## src/rtl/axil_arbiter_2x1_if.sv

```systemverilog
// axil_if: AXI4-Lite bundle shared by the arbiter's requester and downstream ports.
//   Parameters: DW (data width), AW (address width); wstrb is DW/8 bits.
//   modport s_axil: slave side (sees requests, drives ready/response).
//   modport m_axil: master side (drives requests, sees ready/response).
// Handshake rule on every channel: a beat transfers on the rising clock edge
// where valid and ready are both 1; valid is held until that edge.
interface axil_if #(
  parameter int DW = 32,
  parameter int AW = 32
) ();
  logic [AW-1:0]   awaddr;
  logic            awvalid;
  logic            awready;
  logic [DW-1:0]   wdata;
  logic [DW/8-1:0] wstrb;
  logic            wvalid;
  logic            wready;
  logic [1:0]      bresp;
  logic            bvalid;
  logic            bready;
  logic [AW-1:0]   araddr;
  logic            arvalid;
  logic            arready;
  logic [DW-1:0]   rdata;
  logic [1:0]      rresp;
  logic            rvalid;
  logic            rready;

  modport s_axil (
    input  awaddr, awvalid, wdata, wstrb, wvalid, bready, araddr, arvalid, rready,
    output awready, wready, bresp, bvalid, arready, rdata, rresp, rvalid
  );

  modport m_axil (
    output awaddr, awvalid, wdata, wstrb, wvalid, bready, araddr, arvalid, rready,
    input  awready, wready, bresp, bvalid, arready, rdata, rresp, rvalid
  );
endinterface

```

## src/rtl/axil_arbiter_2x1.sv

```systemverilog
// axil_arbiter_2x1: shares one downstream AXI-Lite slave between two requesters.
// Independent write (AW/W/B) and read (AR/R) arbiters; each holds its grant from
// address phase until the response handshake.
// Ports:
//   aclk, aresetn   clock (rising edge) and asynchronous active-low reset
//   s0_axil         requester 0 (slave side)
//   s1_axil         requester 1 (slave side)
//   m_axil          shared downstream slave (master side)
//   o_wr_state      write FSM state (0 idle, 1 addr, 2 resp) for observation
//   o_rd_state      read FSM state (0 idle, 1 addr, 2 resp) for observation
// Build option: define AXIL_ARB_FIXED_PRIO_EN for fixed priority (port 0 wins
// ties, no last-grant pointers); otherwise round-robin on ties.
// Handshake: a beat transfers when valid & ready are both 1 at a rising edge.
module axil_arbiter_2x1 #(
  parameter int AXI_DATA_WIDTH = 32,
  parameter int AXI_ADDR_WIDTH = 32
) (
  input  logic       aclk,
  input  logic       aresetn,
  axil_if.s_axil     s0_axil,
  axil_if.s_axil     s1_axil,
  axil_if.m_axil     m_axil,
  output logic [1:0] o_wr_state,
  output logic [1:0] o_rd_state
);
  typedef enum logic [1:0] {WR_IDLE = 2'd0, WR_ADDR = 2'd1, WR_RESP = 2'd2} wr_state_t;
  typedef enum logic [1:0] {RD_IDLE = 2'd0, RD_ADDR = 2'd1, RD_RESP = 2'd2} rd_state_t;

  wr_state_t r_wr_state, w_wr_next;
  rd_state_t r_rd_state, w_rd_next;
  logic r_wr_gnt, r_rd_gnt, r_aw_done, r_w_done;
  logic w_wr_req0, w_wr_req1, w_rd_req0, w_rd_req1, w_wr_pick, w_rd_pick;

  // Granted-port views of the request-side inputs
  logic                        w_sel_awvalid, w_sel_wvalid, w_sel_bready;
  logic                        w_sel_arvalid, w_sel_rready;
  logic [AXI_ADDR_WIDTH-1:0]   w_sel_awaddr, w_sel_araddr;
  logic [AXI_DATA_WIDTH-1:0]   w_sel_wdata;
  logic [AXI_DATA_WIDTH/8-1:0] w_sel_wstrb;
  logic w_fwd_awvalid, w_fwd_wvalid, w_fwd_arvalid;
  logic w_aw_hs, w_w_hs, w_b_hs, w_ar_hs, w_r_hs;

  assign w_wr_req0 = s0_axil.awvalid & s0_axil.wvalid;
  assign w_wr_req1 = s1_axil.awvalid & s1_axil.wvalid;
  assign w_rd_req0 = s0_axil.arvalid;
  assign w_rd_req1 = s1_axil.arvalid;

`ifdef AXIL_ARB_FIXED_PRIO_EN
  // Port 1 only when port 0 is not asking
  assign w_wr_pick = ~w_wr_req0;
  assign w_rd_pick = ~w_rd_req0;
`else
  logic r_wr_last, r_rd_last;
  // On a tie, the port not served last on this channel wins
  assign w_wr_pick = (w_wr_req0 & w_wr_req1) ? ~r_wr_last : w_wr_req1;
  assign w_rd_pick = (w_rd_req0 & w_rd_req1) ? ~r_rd_last : w_rd_req1;

  always_ff @(posedge aclk or negedge aresetn) begin
    if (!aresetn) begin
      r_wr_last <= 1'b1;
      r_rd_last <= 1'b1;
    end else begin
      if (w_b_hs) r_wr_last <= r_wr_gnt;
      if (w_r_hs) r_rd_last <= r_rd_gnt;
    end
  end
`endif

  assign w_sel_awvalid = r_wr_gnt ? s1_axil.awvalid : s0_axil.awvalid;
  assign w_sel_awaddr  = r_wr_gnt ? s1_axil.awaddr  : s0_axil.awaddr;
  assign w_sel_wvalid  = r_wr_gnt ? s1_axil.wvalid  : s0_axil.wvalid;
  assign w_sel_wdata   = r_wr_gnt ? s1_axil.wdata   : s0_axil.wdata;
  assign w_sel_wstrb   = r_wr_gnt ? s1_axil.wstrb   : s0_axil.wstrb;
  assign w_sel_bready  = r_wr_gnt ? s1_axil.bready  : s0_axil.bready;
  assign w_sel_arvalid = r_rd_gnt ? s1_axil.arvalid : s0_axil.arvalid;
  assign w_sel_araddr  = r_rd_gnt ? s1_axil.araddr  : s0_axil.araddr;
  assign w_sel_rready  = r_rd_gnt ? s1_axil.rready  : s0_axil.rready;

  // A channel that already handshook stops forwarding its valid
  assign w_fwd_awvalid = (r_wr_state == WR_ADDR) & w_sel_awvalid & ~r_aw_done;
  assign w_fwd_wvalid  = (r_wr_state == WR_ADDR) & w_sel_wvalid  & ~r_w_done;
  assign w_fwd_arvalid = (r_rd_state == RD_ADDR) & w_sel_arvalid;
  assign w_aw_hs = w_fwd_awvalid & m_axil.awready;
  assign w_w_hs  = w_fwd_wvalid  & m_axil.wready;
  assign w_ar_hs = w_fwd_arvalid & m_axil.arready;
  assign w_b_hs  = (r_wr_state == WR_RESP) & m_axil.bvalid & w_sel_bready;
  assign w_r_hs  = (r_rd_state == RD_RESP) & m_axil.rvalid & w_sel_rready;

  assign o_wr_state = r_wr_state;
  assign o_rd_state = r_rd_state;

  // ---------------- write arbiter ----------------
  always_comb begin
    w_wr_next = r_wr_state;
    case (r_wr_state)
      WR_IDLE: if (w_wr_req0 | w_wr_req1) w_wr_next = WR_ADDR;
      WR_ADDR: if ((r_aw_done | w_aw_hs) & (r_w_done | w_w_hs)) w_wr_next = WR_RESP;
      WR_RESP: if (w_b_hs) w_wr_next = WR_IDLE;
      default: w_wr_next = WR_IDLE;
    endcase
  end

  always_ff @(posedge aclk or negedge aresetn) begin
    if (!aresetn) begin
      r_wr_state <= WR_IDLE;
      r_wr_gnt   <= 1'b0;
      r_aw_done  <= 1'b0;
      r_w_done   <= 1'b0;
    end else begin
      r_wr_state <= w_wr_next;
      if (r_wr_state == WR_IDLE && (w_wr_req0 | w_wr_req1)) r_wr_gnt <= w_wr_pick;
      if (r_wr_state == WR_ADDR && w_wr_next == WR_ADDR) begin
        if (w_aw_hs) r_aw_done <= 1'b1;
        if (w_w_hs)  r_w_done  <= 1'b1;
      end else begin
        r_aw_done <= 1'b0;
        r_w_done  <= 1'b0;
      end
    end
  end

  always_comb begin
    m_axil.awvalid  = w_fwd_awvalid;
    m_axil.wvalid   = w_fwd_wvalid;
    m_axil.awaddr   = '0;
    m_axil.wdata    = '0;
    m_axil.wstrb    = '0;
    m_axil.bready   = 1'b0;
    s0_axil.awready = 1'b0;
    s0_axil.wready  = 1'b0;
    s0_axil.bvalid  = 1'b0;
    s0_axil.bresp   = '0;
    s1_axil.awready = 1'b0;
    s1_axil.wready  = 1'b0;
    s1_axil.bvalid  = 1'b0;
    s1_axil.bresp   = '0;
    if (r_wr_state == WR_ADDR) begin
      m_axil.awaddr = w_sel_awaddr;
      m_axil.wdata  = w_sel_wdata;
      m_axil.wstrb  = w_sel_wstrb;
      if (r_wr_gnt) begin
        s1_axil.awready = m_axil.awready & ~r_aw_done;
        s1_axil.wready  = m_axil.wready  & ~r_w_done;
      end else begin
        s0_axil.awready = m_axil.awready & ~r_aw_done;
        s0_axil.wready  = m_axil.wready  & ~r_w_done;
      end
    end else if (r_wr_state == WR_RESP) begin
      m_axil.bready = w_sel_bready;
      if (r_wr_gnt) begin
        s1_axil.bvalid = m_axil.bvalid;
        s1_axil.bresp  = m_axil.bresp;
      end else begin
        s0_axil.bvalid = m_axil.bvalid;
        s0_axil.bresp  = m_axil.bresp;
      end
    end
  end

  // ---------------- read arbiter ----------------
  always_comb begin
    w_rd_next = r_rd_state;
    case (r_rd_state)
      RD_IDLE: if (w_rd_req0 | w_rd_req1) w_rd_next = RD_ADDR;
      RD_ADDR: if (w_ar_hs) w_rd_next = RD_RESP;
      RD_RESP: if (w_r_hs) w_rd_next = RD_IDLE;
      default: w_rd_next = RD_IDLE;
    endcase
  end

  always_ff @(posedge aclk or negedge aresetn) begin
    if (!aresetn) begin
      r_rd_state <= RD_IDLE;
      r_rd_gnt   <= 1'b0;
    end else begin
      r_rd_state <= w_rd_next;
      if (r_rd_state == RD_IDLE && (w_rd_req0 | w_rd_req1)) r_rd_gnt <= w_rd_pick;
    end
  end

  always_comb begin
    m_axil.arvalid  = w_fwd_arvalid;
    m_axil.araddr   = '0;
    m_axil.rready   = 1'b0;
    s0_axil.arready = 1'b0;
    s0_axil.rvalid  = 1'b0;
    s0_axil.rdata   = '0;
    s0_axil.rresp   = '0;
    s1_axil.arready = 1'b0;
    s1_axil.rvalid  = 1'b0;
    s1_axil.rdata   = '0;
    s1_axil.rresp   = '0;
    if (r_rd_state == RD_ADDR) begin
      m_axil.araddr = w_sel_araddr;
      if (r_rd_gnt) s1_axil.arready = m_axil.arready;
      else          s0_axil.arready = m_axil.arready;
    end else if (r_rd_state == RD_RESP) begin
      m_axil.rready = w_sel_rready;
      if (r_rd_gnt) begin
        s1_axil.rvalid = m_axil.rvalid;
        s1_axil.rdata  = m_axil.rdata;
        s1_axil.rresp  = m_axil.rresp;
      end else begin
        s0_axil.rvalid = m_axil.rvalid;
        s0_axil.rdata  = m_axil.rdata;
        s0_axil.rresp  = m_axil.rresp;
      end
    end
  end
endmodule

```

## src/flat_wrapper.sv

```systemverilog
// flat-port wrapper written by rule: the top's interface ports become plain ports
module axil_arbiter_2x1_flat 
#(
  parameter int AXI_DATA_WIDTH = 32,
  parameter int AXI_ADDR_WIDTH = 32
)
  (aclk, aresetn, o_wr_state, o_rd_state, s0_axil_awaddr, s0_axil_awvalid, s0_axil_wdata, s0_axil_wstrb, s0_axil_wvalid, s0_axil_bready, s0_axil_araddr, s0_axil_arvalid, s0_axil_rready, s0_axil_awready, s0_axil_wready, s0_axil_bresp, s0_axil_bvalid, s0_axil_arready, s0_axil_rdata, s0_axil_rresp, s0_axil_rvalid, s1_axil_awaddr, s1_axil_awvalid, s1_axil_wdata, s1_axil_wstrb, s1_axil_wvalid, s1_axil_bready, s1_axil_araddr, s1_axil_arvalid, s1_axil_rready, s1_axil_awready, s1_axil_wready, s1_axil_bresp, s1_axil_bvalid, s1_axil_arready, s1_axil_rdata, s1_axil_rresp, s1_axil_rvalid, m_axil_awaddr, m_axil_awvalid, m_axil_wdata, m_axil_wstrb, m_axil_wvalid, m_axil_bready, m_axil_araddr, m_axil_arvalid, m_axil_rready, m_axil_awready, m_axil_wready, m_axil_bresp, m_axil_bvalid, m_axil_arready, m_axil_rdata, m_axil_rresp, m_axil_rvalid);
  axil_if #(.DW((32)), .AW((32))) s0_axil_i ();
  axil_if #(.DW((32)), .AW((32))) s1_axil_i ();
  axil_if #(.DW((32)), .AW((32))) m_axil_i ();
  input  logic aclk;
  input  logic aresetn;
  output logic [1:0] o_wr_state;
  output logic [1:0] o_rd_state;
  input wire logic [$bits(s0_axil_i.awaddr)-1:0] s0_axil_awaddr;
  input wire logic [$bits(s0_axil_i.awvalid)-1:0] s0_axil_awvalid;
  input wire logic [$bits(s0_axil_i.wdata)-1:0] s0_axil_wdata;
  input wire logic [$bits(s0_axil_i.wstrb)-1:0] s0_axil_wstrb;
  input wire logic [$bits(s0_axil_i.wvalid)-1:0] s0_axil_wvalid;
  input wire logic [$bits(s0_axil_i.bready)-1:0] s0_axil_bready;
  input wire logic [$bits(s0_axil_i.araddr)-1:0] s0_axil_araddr;
  input wire logic [$bits(s0_axil_i.arvalid)-1:0] s0_axil_arvalid;
  input wire logic [$bits(s0_axil_i.rready)-1:0] s0_axil_rready;
  output wire logic [$bits(s0_axil_i.awready)-1:0] s0_axil_awready;
  output wire logic [$bits(s0_axil_i.wready)-1:0] s0_axil_wready;
  output wire logic [$bits(s0_axil_i.bresp)-1:0] s0_axil_bresp;
  output wire logic [$bits(s0_axil_i.bvalid)-1:0] s0_axil_bvalid;
  output wire logic [$bits(s0_axil_i.arready)-1:0] s0_axil_arready;
  output wire logic [$bits(s0_axil_i.rdata)-1:0] s0_axil_rdata;
  output wire logic [$bits(s0_axil_i.rresp)-1:0] s0_axil_rresp;
  output wire logic [$bits(s0_axil_i.rvalid)-1:0] s0_axil_rvalid;
  input wire logic [$bits(s1_axil_i.awaddr)-1:0] s1_axil_awaddr;
  input wire logic [$bits(s1_axil_i.awvalid)-1:0] s1_axil_awvalid;
  input wire logic [$bits(s1_axil_i.wdata)-1:0] s1_axil_wdata;
  input wire logic [$bits(s1_axil_i.wstrb)-1:0] s1_axil_wstrb;
  input wire logic [$bits(s1_axil_i.wvalid)-1:0] s1_axil_wvalid;
  input wire logic [$bits(s1_axil_i.bready)-1:0] s1_axil_bready;
  input wire logic [$bits(s1_axil_i.araddr)-1:0] s1_axil_araddr;
  input wire logic [$bits(s1_axil_i.arvalid)-1:0] s1_axil_arvalid;
  input wire logic [$bits(s1_axil_i.rready)-1:0] s1_axil_rready;
  output wire logic [$bits(s1_axil_i.awready)-1:0] s1_axil_awready;
  output wire logic [$bits(s1_axil_i.wready)-1:0] s1_axil_wready;
  output wire logic [$bits(s1_axil_i.bresp)-1:0] s1_axil_bresp;
  output wire logic [$bits(s1_axil_i.bvalid)-1:0] s1_axil_bvalid;
  output wire logic [$bits(s1_axil_i.arready)-1:0] s1_axil_arready;
  output wire logic [$bits(s1_axil_i.rdata)-1:0] s1_axil_rdata;
  output wire logic [$bits(s1_axil_i.rresp)-1:0] s1_axil_rresp;
  output wire logic [$bits(s1_axil_i.rvalid)-1:0] s1_axil_rvalid;
  output wire logic [$bits(m_axil_i.awaddr)-1:0] m_axil_awaddr;
  output wire logic [$bits(m_axil_i.awvalid)-1:0] m_axil_awvalid;
  output wire logic [$bits(m_axil_i.wdata)-1:0] m_axil_wdata;
  output wire logic [$bits(m_axil_i.wstrb)-1:0] m_axil_wstrb;
  output wire logic [$bits(m_axil_i.wvalid)-1:0] m_axil_wvalid;
  output wire logic [$bits(m_axil_i.bready)-1:0] m_axil_bready;
  output wire logic [$bits(m_axil_i.araddr)-1:0] m_axil_araddr;
  output wire logic [$bits(m_axil_i.arvalid)-1:0] m_axil_arvalid;
  output wire logic [$bits(m_axil_i.rready)-1:0] m_axil_rready;
  input wire logic [$bits(m_axil_i.awready)-1:0] m_axil_awready;
  input wire logic [$bits(m_axil_i.wready)-1:0] m_axil_wready;
  input wire logic [$bits(m_axil_i.bresp)-1:0] m_axil_bresp;
  input wire logic [$bits(m_axil_i.bvalid)-1:0] m_axil_bvalid;
  input wire logic [$bits(m_axil_i.arready)-1:0] m_axil_arready;
  input wire logic [$bits(m_axil_i.rdata)-1:0] m_axil_rdata;
  input wire logic [$bits(m_axil_i.rresp)-1:0] m_axil_rresp;
  input wire logic [$bits(m_axil_i.rvalid)-1:0] m_axil_rvalid;
  assign s0_axil_i.awaddr = s0_axil_awaddr;
  assign s0_axil_i.awvalid = s0_axil_awvalid;
  assign s0_axil_i.wdata = s0_axil_wdata;
  assign s0_axil_i.wstrb = s0_axil_wstrb;
  assign s0_axil_i.wvalid = s0_axil_wvalid;
  assign s0_axil_i.bready = s0_axil_bready;
  assign s0_axil_i.araddr = s0_axil_araddr;
  assign s0_axil_i.arvalid = s0_axil_arvalid;
  assign s0_axil_i.rready = s0_axil_rready;
  assign s0_axil_awready = s0_axil_i.awready;
  assign s0_axil_wready = s0_axil_i.wready;
  assign s0_axil_bresp = s0_axil_i.bresp;
  assign s0_axil_bvalid = s0_axil_i.bvalid;
  assign s0_axil_arready = s0_axil_i.arready;
  assign s0_axil_rdata = s0_axil_i.rdata;
  assign s0_axil_rresp = s0_axil_i.rresp;
  assign s0_axil_rvalid = s0_axil_i.rvalid;
  assign s1_axil_i.awaddr = s1_axil_awaddr;
  assign s1_axil_i.awvalid = s1_axil_awvalid;
  assign s1_axil_i.wdata = s1_axil_wdata;
  assign s1_axil_i.wstrb = s1_axil_wstrb;
  assign s1_axil_i.wvalid = s1_axil_wvalid;
  assign s1_axil_i.bready = s1_axil_bready;
  assign s1_axil_i.araddr = s1_axil_araddr;
  assign s1_axil_i.arvalid = s1_axil_arvalid;
  assign s1_axil_i.rready = s1_axil_rready;
  assign s1_axil_awready = s1_axil_i.awready;
  assign s1_axil_wready = s1_axil_i.wready;
  assign s1_axil_bresp = s1_axil_i.bresp;
  assign s1_axil_bvalid = s1_axil_i.bvalid;
  assign s1_axil_arready = s1_axil_i.arready;
  assign s1_axil_rdata = s1_axil_i.rdata;
  assign s1_axil_rresp = s1_axil_i.rresp;
  assign s1_axil_rvalid = s1_axil_i.rvalid;
  assign m_axil_awaddr = m_axil_i.awaddr;
  assign m_axil_awvalid = m_axil_i.awvalid;
  assign m_axil_wdata = m_axil_i.wdata;
  assign m_axil_wstrb = m_axil_i.wstrb;
  assign m_axil_wvalid = m_axil_i.wvalid;
  assign m_axil_bready = m_axil_i.bready;
  assign m_axil_araddr = m_axil_i.araddr;
  assign m_axil_arvalid = m_axil_i.arvalid;
  assign m_axil_rready = m_axil_i.rready;
  assign m_axil_i.awready = m_axil_awready;
  assign m_axil_i.wready = m_axil_wready;
  assign m_axil_i.bresp = m_axil_bresp;
  assign m_axil_i.bvalid = m_axil_bvalid;
  assign m_axil_i.arready = m_axil_arready;
  assign m_axil_i.rdata = m_axil_rdata;
  assign m_axil_i.rresp = m_axil_rresp;
  assign m_axil_i.rvalid = m_axil_rvalid;
  axil_arbiter_2x1 #(.AXI_DATA_WIDTH(AXI_DATA_WIDTH), .AXI_ADDR_WIDTH(AXI_ADDR_WIDTH)) u_core (.aclk(aclk), .aresetn(aresetn), .s0_axil(s0_axil_i), .s1_axil(s1_axil_i), .m_axil(m_axil_i), .o_wr_state(o_wr_state), .o_rd_state(o_rd_state));
endmodule
```

## config.mk

```make
export PLATFORM = ihp-sg13g2
export DESIGN_NAME = axil_arbiter_2x1_flat
export DESIGN_NICKNAME = d
export VERILOG_FILES = /design/src/rtl/axil_arbiter_2x1_if.sv /design/src/rtl/axil_arbiter_2x1.sv /design/src/flat_wrapper.sv
export SDC_FILE = /design/constraint.sdc
export NUM_CORES = 1
export LEC_CHECK = 0
export BUFFER_PORTS_ARGS = -buffer_cell sg13g2_buf_2
export CORE_AREA = 20 20 149 152
export DETAILED_ROUTE_END_ITERATION = 10
export DIE_AREA = 0 0 169 172
export GPL_TIMING_DRIVEN = 1
export PLACE_DENSITY_LB_ADDON = 0.25
export SYNTH_ARGS = -nofsm -noshare
export SYNTH_HDL_FRONTEND = slang
export SYNTH_SLANG_ARGS = --single-unit
```

## constraint.sdc

```tcl
create_clock -name aclk -period 1.1 [get_ports aclk]
set_clock_uncertainty 0.2 [all_clocks]
set_input_delay 0.165 -clock aclk [delete_from_list [all_inputs] [get_ports aclk]]
set_output_delay 0.165 -clock aclk [all_outputs]
set_load 0.01 [all_outputs]
```

==> results.txt, run 1 <==
For this design the total switching power over the nets is 5.17 mW. Worst relative slew slack: 0.946. Buffers placed on the I/O ports in this run total 443. Timing analysis after detailed placement gives a worst setup slack of -145 ps.

The proportion of total power due to net switching works out to 0.391. The run gives 1 as the synthesis warning total. Post-route setup TNS: -39,780 ps. For the number of buffers created by CTS, the log shows 3. The path class of the tightest hold or removal check is in2reg. The run gives 34.1 mm as the routed wire length. The most common library cell in the layout ignoring fill and taps was sg13g2_buf_2. The logs give 12,600 µm² for the summed area of non-filler cells in the final layout and 17.2 mm for the routed length on Metal2. In this run, distinct cell masters in the synthesized netlist total 21. The repair_antennas step left the layout with diodes totalling 0.

The tools report the peak supply drop as 23.7 mV. The cell count of the worst reg-to-reg path was 10. The maximum fanout count along the critical path was 8; the final global-route overflow total was 0. At the later pin of the worst-skew pair, clock insertion delay measures 170 ps. In this run the core area contains 34 standard-cell rows. The first TritonRoute pass finished after 5 iterations.

For the worst setup path, the data required time is 730 ps. The largest individual stage delay along the critical path comes from the cell sg13g2_dfrbpq_2. Hold is met by 6.55 ps. The initial core utilization was 0.296. After detailed placement, the total cell area comes to 9760 µm². In the layout the commonest cells are sg13g2_buf_2, sg13g2_nand2_1, sg13g2_nand2b_1, sg13g2_a21oi_2, sg13g2_and2_1. Detailed routing placed a total of 14.2 mm of wire on Metal3. The worst setup path endpoint is s1_axil_rdata[21]. Synthesis produced 505 cells. For the Metal4 layer wire length in the routed design, the log shows 2.66 mm. TritonCTS built the clock tree. For this run, design rule violations remaining after detail routing come to 0. Setup violations remaining at the end of the flow were counted as 193. The final worst-path setup slack was -282 ps; the sequential power share was 0.056. The clock passes through at most 2 buffers. The run gives 0 as the count of inserted tapcells.

The first global-routing pass estimated 41.5 mm of wire. Non-filler instance count after layout: 1,060. The checks that failed: setup timing. After detailed placement, the design holds a cell count of 1,002.

The final cycle utilization of the critical path is 1.26, and the combinational group share of total power is 0.929. The routed layout has 5,818 vias. Across the run, the number of max-cap violations was 0. The transition time of the tightest slew-check pin is 135 ps. For the overall power, the log shows 13.2 mW. After filler insertion, the fill cell instance count of the layout stands at 725. Dividing the synthesized area by the synthesized cell count gives 9.70 µm².

For the number of antenna violations at the first check in global routing, the log shows 0. In the final layout, the multi-input gates occupy 4540 µm². The mapped netlist covers 4900 µm². The detail route stage leaves a number of antenna-violating nets equal to 0. The ratio of cells with drive above 1 in the final layout was 0.651. Max-fanout violation count: 0. The floorplan step defined a die boundary enclosing 29,100 µm². The largest incremental delay on the critical path works out to 190 ps. At the end of the flow, the number of nets in the layout was 1,314. The critical path runs through a total of 7 cells. The total global routing track utilization is 0.132, and the number of global-route vias before repair is 5,094.

Final critical-path required period: 1380 ps. Sort of element at the start of the critical path: a flop. The height of the chip came out at 172 µm. The routed via count divided by cell count is 5.49. The worst register-to-register path ends at u_core.o_wr_state[1]. The dominant delay contributor by cell family on the critical path is buffers and inverters. The critical path start-end classification is reg2out. The internal power summed over all cells came out at 8.04 mW. The synthesized flop and latch total works out to 10. The run finished, with violations left. Based on the critical path, the design can be clocked at up to 723 MHz.

After clock tree synthesis, the clock-pin slew on the worst setup and hold paths is 40 ps. The standard cell core area was 16,500 µm². Dividing the detail-routed wire length by the instance count gives 32.2 µm. The arrival time of the worst setup path came out at 1020 ps. Routability-driven placement finished with a final weighted congestion of 0.671. For the global routing usage on Metal4, the log shows 0.00452. Horizontal extent of the die: 169 µm. For the share of the core filled with cells in the final layout, the log shows 0.764. Walking the worst path, the cells encountered are nor2b_2 -> buf_1 -> and2_2 -> buf_8 -> buf_16 -> and2_1 -> buf_2.

The global-route track usage on Metal2 is 0.340. In this run, the number of DRC markers left after iteration 0 of detailed routing was 505. STA classifies the critical path endpoint as an output port. The area of all sequential standard cells was 499 µm²; the total count of hold-check failures in the final report was 0. In this run the count of I/O pins placed on the die edge is 444. The clock drives 10 sinks. The logs give 9 for the maximum number of pins on one net before global-route repair and 413 nW for the standby leakage power.

The tools report the total number of H-tree levels as 1. The global-route layer with the greatest usage was Metal2. Tracing the worst setup path back leads to its startpoint at u_core.o_rd_state[1]. The tools report the Metal3 track demand over resource as 0.201. The worst-case register-to-register setup slack came out at -120 ps.

The growth of design area from synthesis to finish was 158%. Setup repair after global routing could not meet its margin everywhere. The final max-slew violation count was 0.

The launch point of the worst reg-to-reg path was u_core.o_wr_state[0]. The power density over the cells is 1050 nW/µm², and the HPWL after detailed placement is 24.3 mm. The tools report the clock share of power as 0.015.

The tools report the sequential area share after synthesis as 0.100. The number of nets in the synthesized netlist is 758. The number of buffers and inverters on the critical path is 4. The clock tree root buffer cell was sg13g2_buf_4.
-- cell families (layout without fill, tap and decap cells) --
logic type | Yosys count | count (layout) | share of synthesized area
AOI/OAI and AO/OA | 114 | 114 | 0.212
and+or+nand+nor | 326 | 326 | 0.565
buffers and inverters | 50 | 605 | 0.104
DFF | 10 | 10 | 0.100
muxes | 5 | 5 | 0.0193
-- tightest hold or removal path, cell delays in order --
cell and delay [ps]:
sg13g2_buf_2 70, sg13g2_a21oi_1 80, sg13g2_nor2_1 30
-- flip-flops by register name (all words and copies together), names as in the netlist --
name and count:
u_core.r_wr_last 1, u_core.o_wr_state 2, u_core.r_wr_gnt 1, u_core.r_rd_gnt 1, u_core.o_rd_state 2, u_core.r_aw_done 1
u_core.r_w_done 1, u_core.r_rd_last 1
-- layer usage --
| metal | vias to the layer above | share of wire |
|---|---|---|
| Metal1 | 2736 | - |
| Metal2 | 2704 | 0.50 |
| Metal4 | 13 | 0.078 |
| Metal3 | 365 | 0.42 |
| Metal5 | - | 0.0032 |
-- power groups by stage --
stage | clock (mW) | combinational, mW | sequential [mW]
after floorplan | 0 | 3.42 | 0.734
after global placement | 0 | 7.33 | 0.735
after detailed placement | 0 | 7.38 | 0.736
after CTS | 0.197 | 10.0 | 0.746
after global routing | 0.215 | 12.8 | 0.755
final | 0.193 | 12.3 | 0.746
-- synth_stat cells --
| master | instances | area, µm² |
|---|---|---|
| sg13g2_and2_1 | 82 | 744 |
| sg13g2_o21ai_1 | 4 | 36.3 |
| sg13g2_buf_1 | 27 | 196 |
| sg13g2_nand2_1 | 111 | 806 |
| sg13g2_nand2b_1 | 102 | 925 |
| sg13g2_nor2b_2 | 2 | 25.4 |
| sg13g2_mux2_1 | 3 | 54.4 |
| sg13g2_nor2b_1 | 5 | 45.4 |
| sg13g2_buf_2 | 9 | 81.6 |
| sg13g2_a21oi_1 | 108 | 980 |
| sg13g2_a21o_1 | 1 | 12.7 |
| sg13g2_mux2_2 | 2 | 39.9 |
| sg13g2_buf_4 | 3 | 43.5 |
| sg13g2_buf_8 | 7 | 165 |
| sg13g2_nor3_1 | 3 | 27.2 |
| sg13g2_and3_1 | 6 | 76.2 |
| sg13g2_nand3_1 | 6 | 54.4 |
| sg13g2_dfrbpq_1 | 10 | 490 |
| sg13g2_a22oi_1 | 1 | 10.8 |
| sg13g2_nor2_1 | 9 | 65.3 |
| sg13g2_inv_1 | 4 | 21.8 |
-- how the worst min path moves through the flow --
| stage | start | to | cells after the start |
|---|---|---|---|
| after floorplan | aresetn | u_core.o_wr_state[0] | 0 |
| after global placement | u_core.r_rd_last | u_core.r_rd_last | 2 |
| after detailed placement | u_core.r_wr_last | u_core.r_wr_last | 2 |
| after CTS | s1_axil_arvalid | u_core.r_rd_gnt | 3 |
| after global routing | s1_axil_arvalid | u_core.r_rd_gnt | 3 |
| final | s1_axil_arvalid | u_core.r_rd_gnt | 3 |
-- what timing repair did --
action                                 4_1_cts  5_1_grt
pin swaps                                   87       24
setup endpoints to repair                  191      195
endpoints found under the hold margin        4        0
resized for setup                          144      151
cloned                                       0        0
hold buffers                                 3        0
setup buffers                               30       29
-- cell type report --
| class | count | area share |
|---|---|---|
| clock buffers | 4 | 0.00402 |
| inverters | 4 | 0.00187 |
| multi-input cells | 445 | 0.359 |
| flip-flops and latches | 10 | 0.0395 |
| repair buffers | 597 | 0.595 |
Power figures use the tool's default switching activity.
==> run 2, diff against run 1 <==
Clock period 1.1 ns to 1.4 ns, I/O delays scaled along.
==> run 2 against run 1 <==
Effect of this change: the flow now finishes without violations; worst setup slack gained 310 ps; die area is the same; worst hold slack gained 14 ps; sequential power shrank 19%; power shrank 53%; non-clock buffer count shrank 63; utilization shrank 19 points; global-route usage shrank 1.9 points; sequential share of layout area grew 1.3 points; wire length shrank 22%; register-to-register slack gained 230 ps; critical path type unchanged; critical endpoint is now s0_axil_rdata[12].
==> results.txt, run 2 (same netlist as run 1, synthesis figures left out) <==
The tools report the clock insertion delay at the later pin of the skew report as 160 ps (about the same). The count of nets left with antenna violations after detail routing was 0 (unchanged); the routed wire length was 26.7 mm (-22%). The non-filler instance count after layout was 996 (-6.0%). The count of pins on the block boundary is 444 (unchanged), and the total via count in the routed design is 4,869 (-16%). Per-cell routed wire length: 26.8 µm (-17%).

The final antenna diode count came out at 0 (unchanged). The maximum fanout count along the critical path works out to 7 (-1). The tools report the Metal4 layer wire length in the routed design as 488 µm (-82%). The height of the chip was 172 µm (unchanged); the clock edge transition at the registers on the reported setup and hold paths was 40 ps (about the same).

The standby leakage power was 503 nW (+22%); the final number of setup-violating endpoints was 0 (-100%). The worst relative slew slack is 0.911 (-0.0353). The flow ran to the end, and the final reports show no timing, DRC or antenna violations.

Clock tree synthesis selected as its root buffer the cell sg13g2_buf_4. The cell count after placement came out at 980 (-2.2%). The logs give 0.112 (-0.0192) for the total global routing track utilization and 728 MHz for the maximum frequency from static timing analysis.

The total number of placement rows came out at 34 (unchanged). The arrival time of the worst setup path is 960 ps (-60 ps). The transition time of the tightest slew-check pin works out to 223 ps (+88.5 ps).

The worst setup path is captured at an output port. For the number of violations of the max-capacitance limit, the log shows 0 (unchanged). Final max-slew violation count: 0 (unchanged). The total length of routed Metal3 wires is 13.0 mm (-7.9%). The final global-route overflow total was 0 (unchanged); the routed via count divided by cell count was 4.89 (-11%). The number of antenna violations at the first check in global routing came out at 0 (unchanged). Sort of element at the start of the critical path: a flop. The logs give 13.1 mm (-24%) for the routed length on Metal2 and 990 ps (+260 ps) for the required time of the critical path. For the length of the first detailed-routing pass in iterations, the log shows 4 (-1). Setup repair after global routing could not meet its margin everywhere. The growth of design area from synthesis to finish is 95.2%, and the number of buffers created by CTS is 3 (unchanged). For the TritonCTS sink count, the log shows 10 (unchanged). The worst setup path is of the reg2out kind. The classification of the worst-slack hold path was in2async.

The area of the die was 29,100 µm² (unchanged); the max-fanout violation count was 0 (unchanged). The final critical-path required period came out at 1370 ps. Weighted congestion reported at the end of routability-driven placement: 0.658 (-2.0%).

The initial core utilization is 0.296 (unchanged), and the first-pass GRT wire length is 35.5 mm (-15%). Ratio of cells with drive above 1 in the final layout: 0.522 (-0.129). The smallest hold slack was 20.2 ps (+13.6 ps); the standard cell core area was 16,500 µm² (unchanged). The power density over the cells came out at 644 nW/µm² (-38%).

The first-iteration detailed-routing DRC count is 253 (-50%), and the final worst-path setup slack is 26.4 ps (+309 ps). The count of inserted tapcells is 0 (unchanged). The total number of H-tree levels is 1 (unchanged). HPWL after detailed placement: 24.1 mm (-1.0%). The maximum number of pins on one net before global-route repair is 9 (unchanged), and the horizontal extent of the die is 169 µm (unchanged). Leaving out fill and tap cells, the most frequent cell in the layout is sg13g2_buf_2. The post-route setup TNS is 0 ps (+39,780 ps).

For the total count of hold-check failures in the final report, the log shows 0 (unchanged). The number of remaining DRC errors is 0 (unchanged). The number of global-route vias before repair is 4,638 (-9.0%), and the peak supply drop is 16.3 mV (-31%). The count of nets after finishing was 1,251 (-4.8%); the maximum buffer depth of the clock tree was 2 (unchanged).

The post-placement setup slack was 75.1 ps (+220 ps); the count of input and output buffers was 443 (unchanged). In the layout the commonest cells are sg13g2_buf_2, sg13g2_nand2_1, sg13g2_a21oi_1, sg13g2_nand2b_1, sg13g2_and2_1. TritonCTS built the clock tree.

The final cycle utilization of the critical path is 0.981.
-- run 2: cell count changes in the layout (fill, tap and decap cells not counted), moves of 9 or more --
cell             delta
sg13g2_buf_16      -42
sg13g2_nand2_1     +14
sg13g2_buf_4        +9
sg13g2_a21oi_2     -84
sg13g2_nand2_2     -14
sg13g2_a21oi_1     +84
sg13g2_buf_8       -28
sg13g2_nand2b_2    -10
sg13g2_nand2b_1    +10
-- run 2: worst max-delay path: stages (launching register included) --
cell	delay [ps]
sg13g2_dfrbpq_1	180
sg13g2_nor2b_2	110
sg13g2_nor2b_2	120
sg13g2_buf_8	100
sg13g2_buf_2	90
sg13g2_and2_1	100
sg13g2_buf_2	90
-- run 2: layer usage --
metal / track usage / vias up / share of wire
Metal1: - / 2603 / -
Metal3: 0.197 / 92 / 0.49
Metal5: 0 / - / 0
Metal4: 0 / 0 / 0.018
Metal2: 0.260 / 2174 / 0.49
-- run 2: timing repair --
action / 4_1_cts / 5_1_grt
hold buffers: 0 / 0
pin swaps: 2 / 5
gates resized for setup: 29 / 51
setup endpoints to repair: 156 / 166
setup buffers: 9 / 4
-- run 2: area by class of cell --
type                            instances  area, µm²
Timing Repair Buffer                  534       5050
Fill cell                            1036       6970
Multi-Input combinational cell        445       3950
Clock buffer                            3       43.5
Sequential cell                        10        499
Inverter                                4       21.8
-- run 2: final timing paths --
kind	startpoint	to	slack, ps	depth (start not counted)
worst max-delay path	u_core.o_rd_state[1]	s0_axil_rdata[12]	30	6
worst min-delay path	aresetn	u_core.r_w_done	20	1
worst max register to register	u_core.r_wr_gnt	u_core.o_wr_state[1]	110	6
worst min register to register	u_core.r_rd_last	u_core.r_rd_last	100	2
max in group asynchronous	aresetn	u_core.o_rd_state[1]	690	2
min in group aclk	m_axil_arready	u_core.o_rd_state[1]	30	3
-- run 2: where the power goes --
group / internal (mW) / switching (mW)
Combinational: 2.73 / 2.69
Clock: 0.0785 / 0.0584
Sequential: 0.532 / 0.0693
-- run 2: stage by stage --
stage	power [mW]	util	instance area, µm²
finish	6.16	0.579	9570
global placement	5.53	0.550	9090
CTS	5.91	0.562	9280
global route	6.62	0.579	9570
detailed placement	5.53	0.550	9090
floorplan	3.24	-	4900
==> run 3, diff against run 2 <==
Settings changed: CORE_AREA 20 20 149 152 to 20 20 143 159, DIE_AREA 0 0 169 172 to 0 0 163 179.
==> run 3 against run 2 <==
Effect of this change: sequential share of layout area hardly changed; via count is 1.8% lower; fmax is 0.49% higher; cell area is 0.32% lower.
==> results.txt, run 3 (same netlist as run 1, synthesis figures left out) <==
The clock tree root buffer cell was sg13g2_buf_4. The standby leakage power was 506 nW (+0.57%). The critical path is of the reg2out type. The area of all sequential standard cells is 497 µm² (-0.36%). The largest incremental delay on the critical path was 180 ps (about the same). For the length of the first detailed-routing pass in iterations, the log shows 4 (unchanged).

The area used by multi-input combinational logic was 3950 µm² (about the same). Metal3 track demand over resource: 0.197 (about the same). The run gives 990 ps (about the same) as the required time of the critical path. TritonCTS built the clock tree. The run gives 0 (unchanged) as the number of violations of the max-capacitance limit.

The per-cell routed wire length came out at 26.4 µm (-1.3%). The cell count after placement is 979 (-0.10%). The peak supply drop was 20.2 mV (+24%). The power density over the cells was 639 nW/µm² (-0.79%); the first-pass GRT wire length was 34.8 mm (-1.8%). The final global-route overflow total came out at 0 (unchanged). The library cells used most frequently in the layout, excluding fill and tap cells, are sg13g2_buf_2, sg13g2_nand2_1, sg13g2_nand2b_1, sg13g2_a21oi_1, sg13g2_and2_1. Final antenna diode count: 0 (unchanged). The height of the chip is 179 µm (+4.1%), and the post-route setup TNS is 0 ps (unchanged). The cell type of the slowest stage on the worst timing path was sg13g2_dfrbpq_1.

The initial core utilization was 0.294 (-0.00220). The run gives 1,245 (-0.48%) as the count of nets after finishing. Setup repair after global routing could not meet its margin everywhere. The total global routing track utilization was 0.109 (-0.00385); the overall power was 6.09 mW (-1.1%). The global routing usage on Metal4 is 0 (unchanged). The total number of placement rows is 36 (+5.9%), and the maximum fanout count along the critical path is 6 (-1).

The run gives 4,624 (-0.30%) as the number of global-route vias before repair. Routed wire length: 26.2 mm (-1.9%). The path class of the tightest hold or removal check is in2async. The horizontal extent of the die is 163 µm (-3.6%), and the final worst-path setup slack is 33.1 ps (+6.74 ps).

The final cycle utilization of the critical path works out to 0.976 (-0.00482). Relative to the synthesized area, the layout overhead comes to 94.6%. The count of pins on the block boundary is 444 (unchanged). Leaving out fill and tap cells, the most frequent cell in the layout is sg13g2_buf_2. In this run the critical register-to-register path is captured at u_core.o_wr_state[1]. Routed via count divided by cell count: 4.83 (-1.2%). Count of input and output buffers: 443 (unchanged). The final critical-path required period works out to 1370 ps (-6.74 ps). The run finished with clean final reports. The run gives 0.664 (+1.0%) as the weighted congestion reported at the end of routability-driven placement. The cell repeated most along the worst path is sg13g2_buf_2. The standard cell core area was 16,700 µm² (+0.75%); the count of nets left with antenna violations after detail routing was 0 (unchanged).

The final max-slew violation count was 0 (unchanged). The number of remaining DRC errors is 0 (unchanged), and the final number of setup-violating endpoints is 0 (unchanged). The clock insertion delay at the later pin of the skew report was 170 ps (about the same); the worst-case register-to-register setup slack was 130 ps (+20 ps). The smallest hold slack was 14.1 ps (-6.08 ps). The worst setup path is captured at an output port. The critical path goes through nor2b_2 -> and2_2 -> buf_2 -> and2_1 -> buf_2. The run gives 4,782 (-1.8%) as the total via count in the routed design.

The logs give 0.910 (-0.00121) for the worst relative slew slack and 189 (-25%) for the first-iteration detailed-routing DRC count. For the total count of hold-check failures in the final report, the log shows 0 (unchanged). The area of the die is 29,200 µm² (+0.37%), and the count of filler cells inserted in the layout is 1,075 (+3.8%). The cell count of the worst reg-to-reg path is 5 (-1).

Arrival time of the worst setup path: 960 ps (about the same). The launch point of the worst reg-to-reg path is u_core.o_wr_state[0]. Ratio of cells with drive above 1 in the final layout: 0.522 (about the same).

The transition time of the tightest slew-check pin is 226 ps (+3.04 ps), and the number of buffers created by CTS is 3 (unchanged). Global-route layer with the greatest usage: Metal2. The HPWL after detailed placement was 23.7 mm (-1.6%); the total number of H-tree levels was 1 (unchanged). The global-route track usage on Metal2 came out at 0.241 (-0.0183).

Sort of element at the start of the critical path: a flop. For the TritonCTS sink count, the log shows 10 (unchanged). The logs give 0 (unchanged) for the number of antenna violations at the first check in global routing and 990 (-0.60%) for the non-filler instance count after layout. The share of the core filled with cells in the final layout is 0.572 (-0.00614). The maximum buffer depth of the clock tree came out at 2 (unchanged).

The clock edge transition at the registers on the reported setup and hold paths is 40 ps (about the same), and the count of inserted tapcells is 0 (unchanged). The cell area after placement is 9140 µm² (+0.54%), and the max-fanout violation count is 0 (unchanged). Maximum frequency from static timing analysis: 732 MHz (+0.49%). For the maximum number of pins on one net before global-route repair, the log shows 9 (unchanged). For the summed area of non-filler cells in the final layout, the log shows 9530 µm² (-0.32%). The post-placement setup slack was 50.0 ps (-25.1 ps).
run 3: cell types whose count changed in the layout (fill, tap and decap cells not counted), moves of 2 or more:
cell / change
sg13g2_a21oi_2: +4
sg13g2_nor2_1: +2
sg13g2_buf_8: +3
sg13g2_nor2_2: -2
sg13g2_buf_4: -5
sg13g2_a21oi_1: -4
sg13g2_buf_1: -3
run 3: worst max path at each step:
stage               slack [ps]                 to                  from  cells past startpoint
finish                      30  s1_axil_rdata[28]  u_core.o_rd_state[1]                      5
global route               -40  s0_axil_rdata[21]  u_core.o_rd_state[1]                      6
CTS                          4  m_axil_araddr[14]  u_core.o_rd_state[1]                      6
detailed placement          50   s0_axil_rdata[1]  u_core.o_rd_state[0]                      5
global placement           100   s0_axil_rdata[8]  u_core.o_rd_state[0]                      5
floorplan                  180  s0_axil_rdata[10]  u_core.o_rd_state[1]                      5
run 3: critical path: cells and delay by family, from the launching register on:
kind	cells	cell delay [ps]
buf+inv	2	220
flops	1	180
simple gates	3	390
run 3: layout make-up:
cell class,instances,share of cell area
timing repair buffer,528,0.527
clock buffer,3,0.00457
multi-input combinational,445,0.414
sequential,10,0.0521
inverter,4,0.00228
run 3: power breakdown:
part,switching [mW],internal (mW)
sequential,0.0550,0.530
clock,0.0593,0.0785
combinational,2.68,2.68
total,2.79,3.29
run 3: timing repair:
item | in CTS | in global routing
setup endpoints to repair | 136 | 148
gates resized for setup | 21 | 42
setup buffers | 4 | 4
hold buffers | 0 | 0
pin swaps | 0 | 9
run 3: layer usage:
layer	vias to the layer above	routed length, µm
Metal5	-	0
Metal4	0	427
Metal3	55	13100
Metal2	2138	12600
Metal1	2589	-
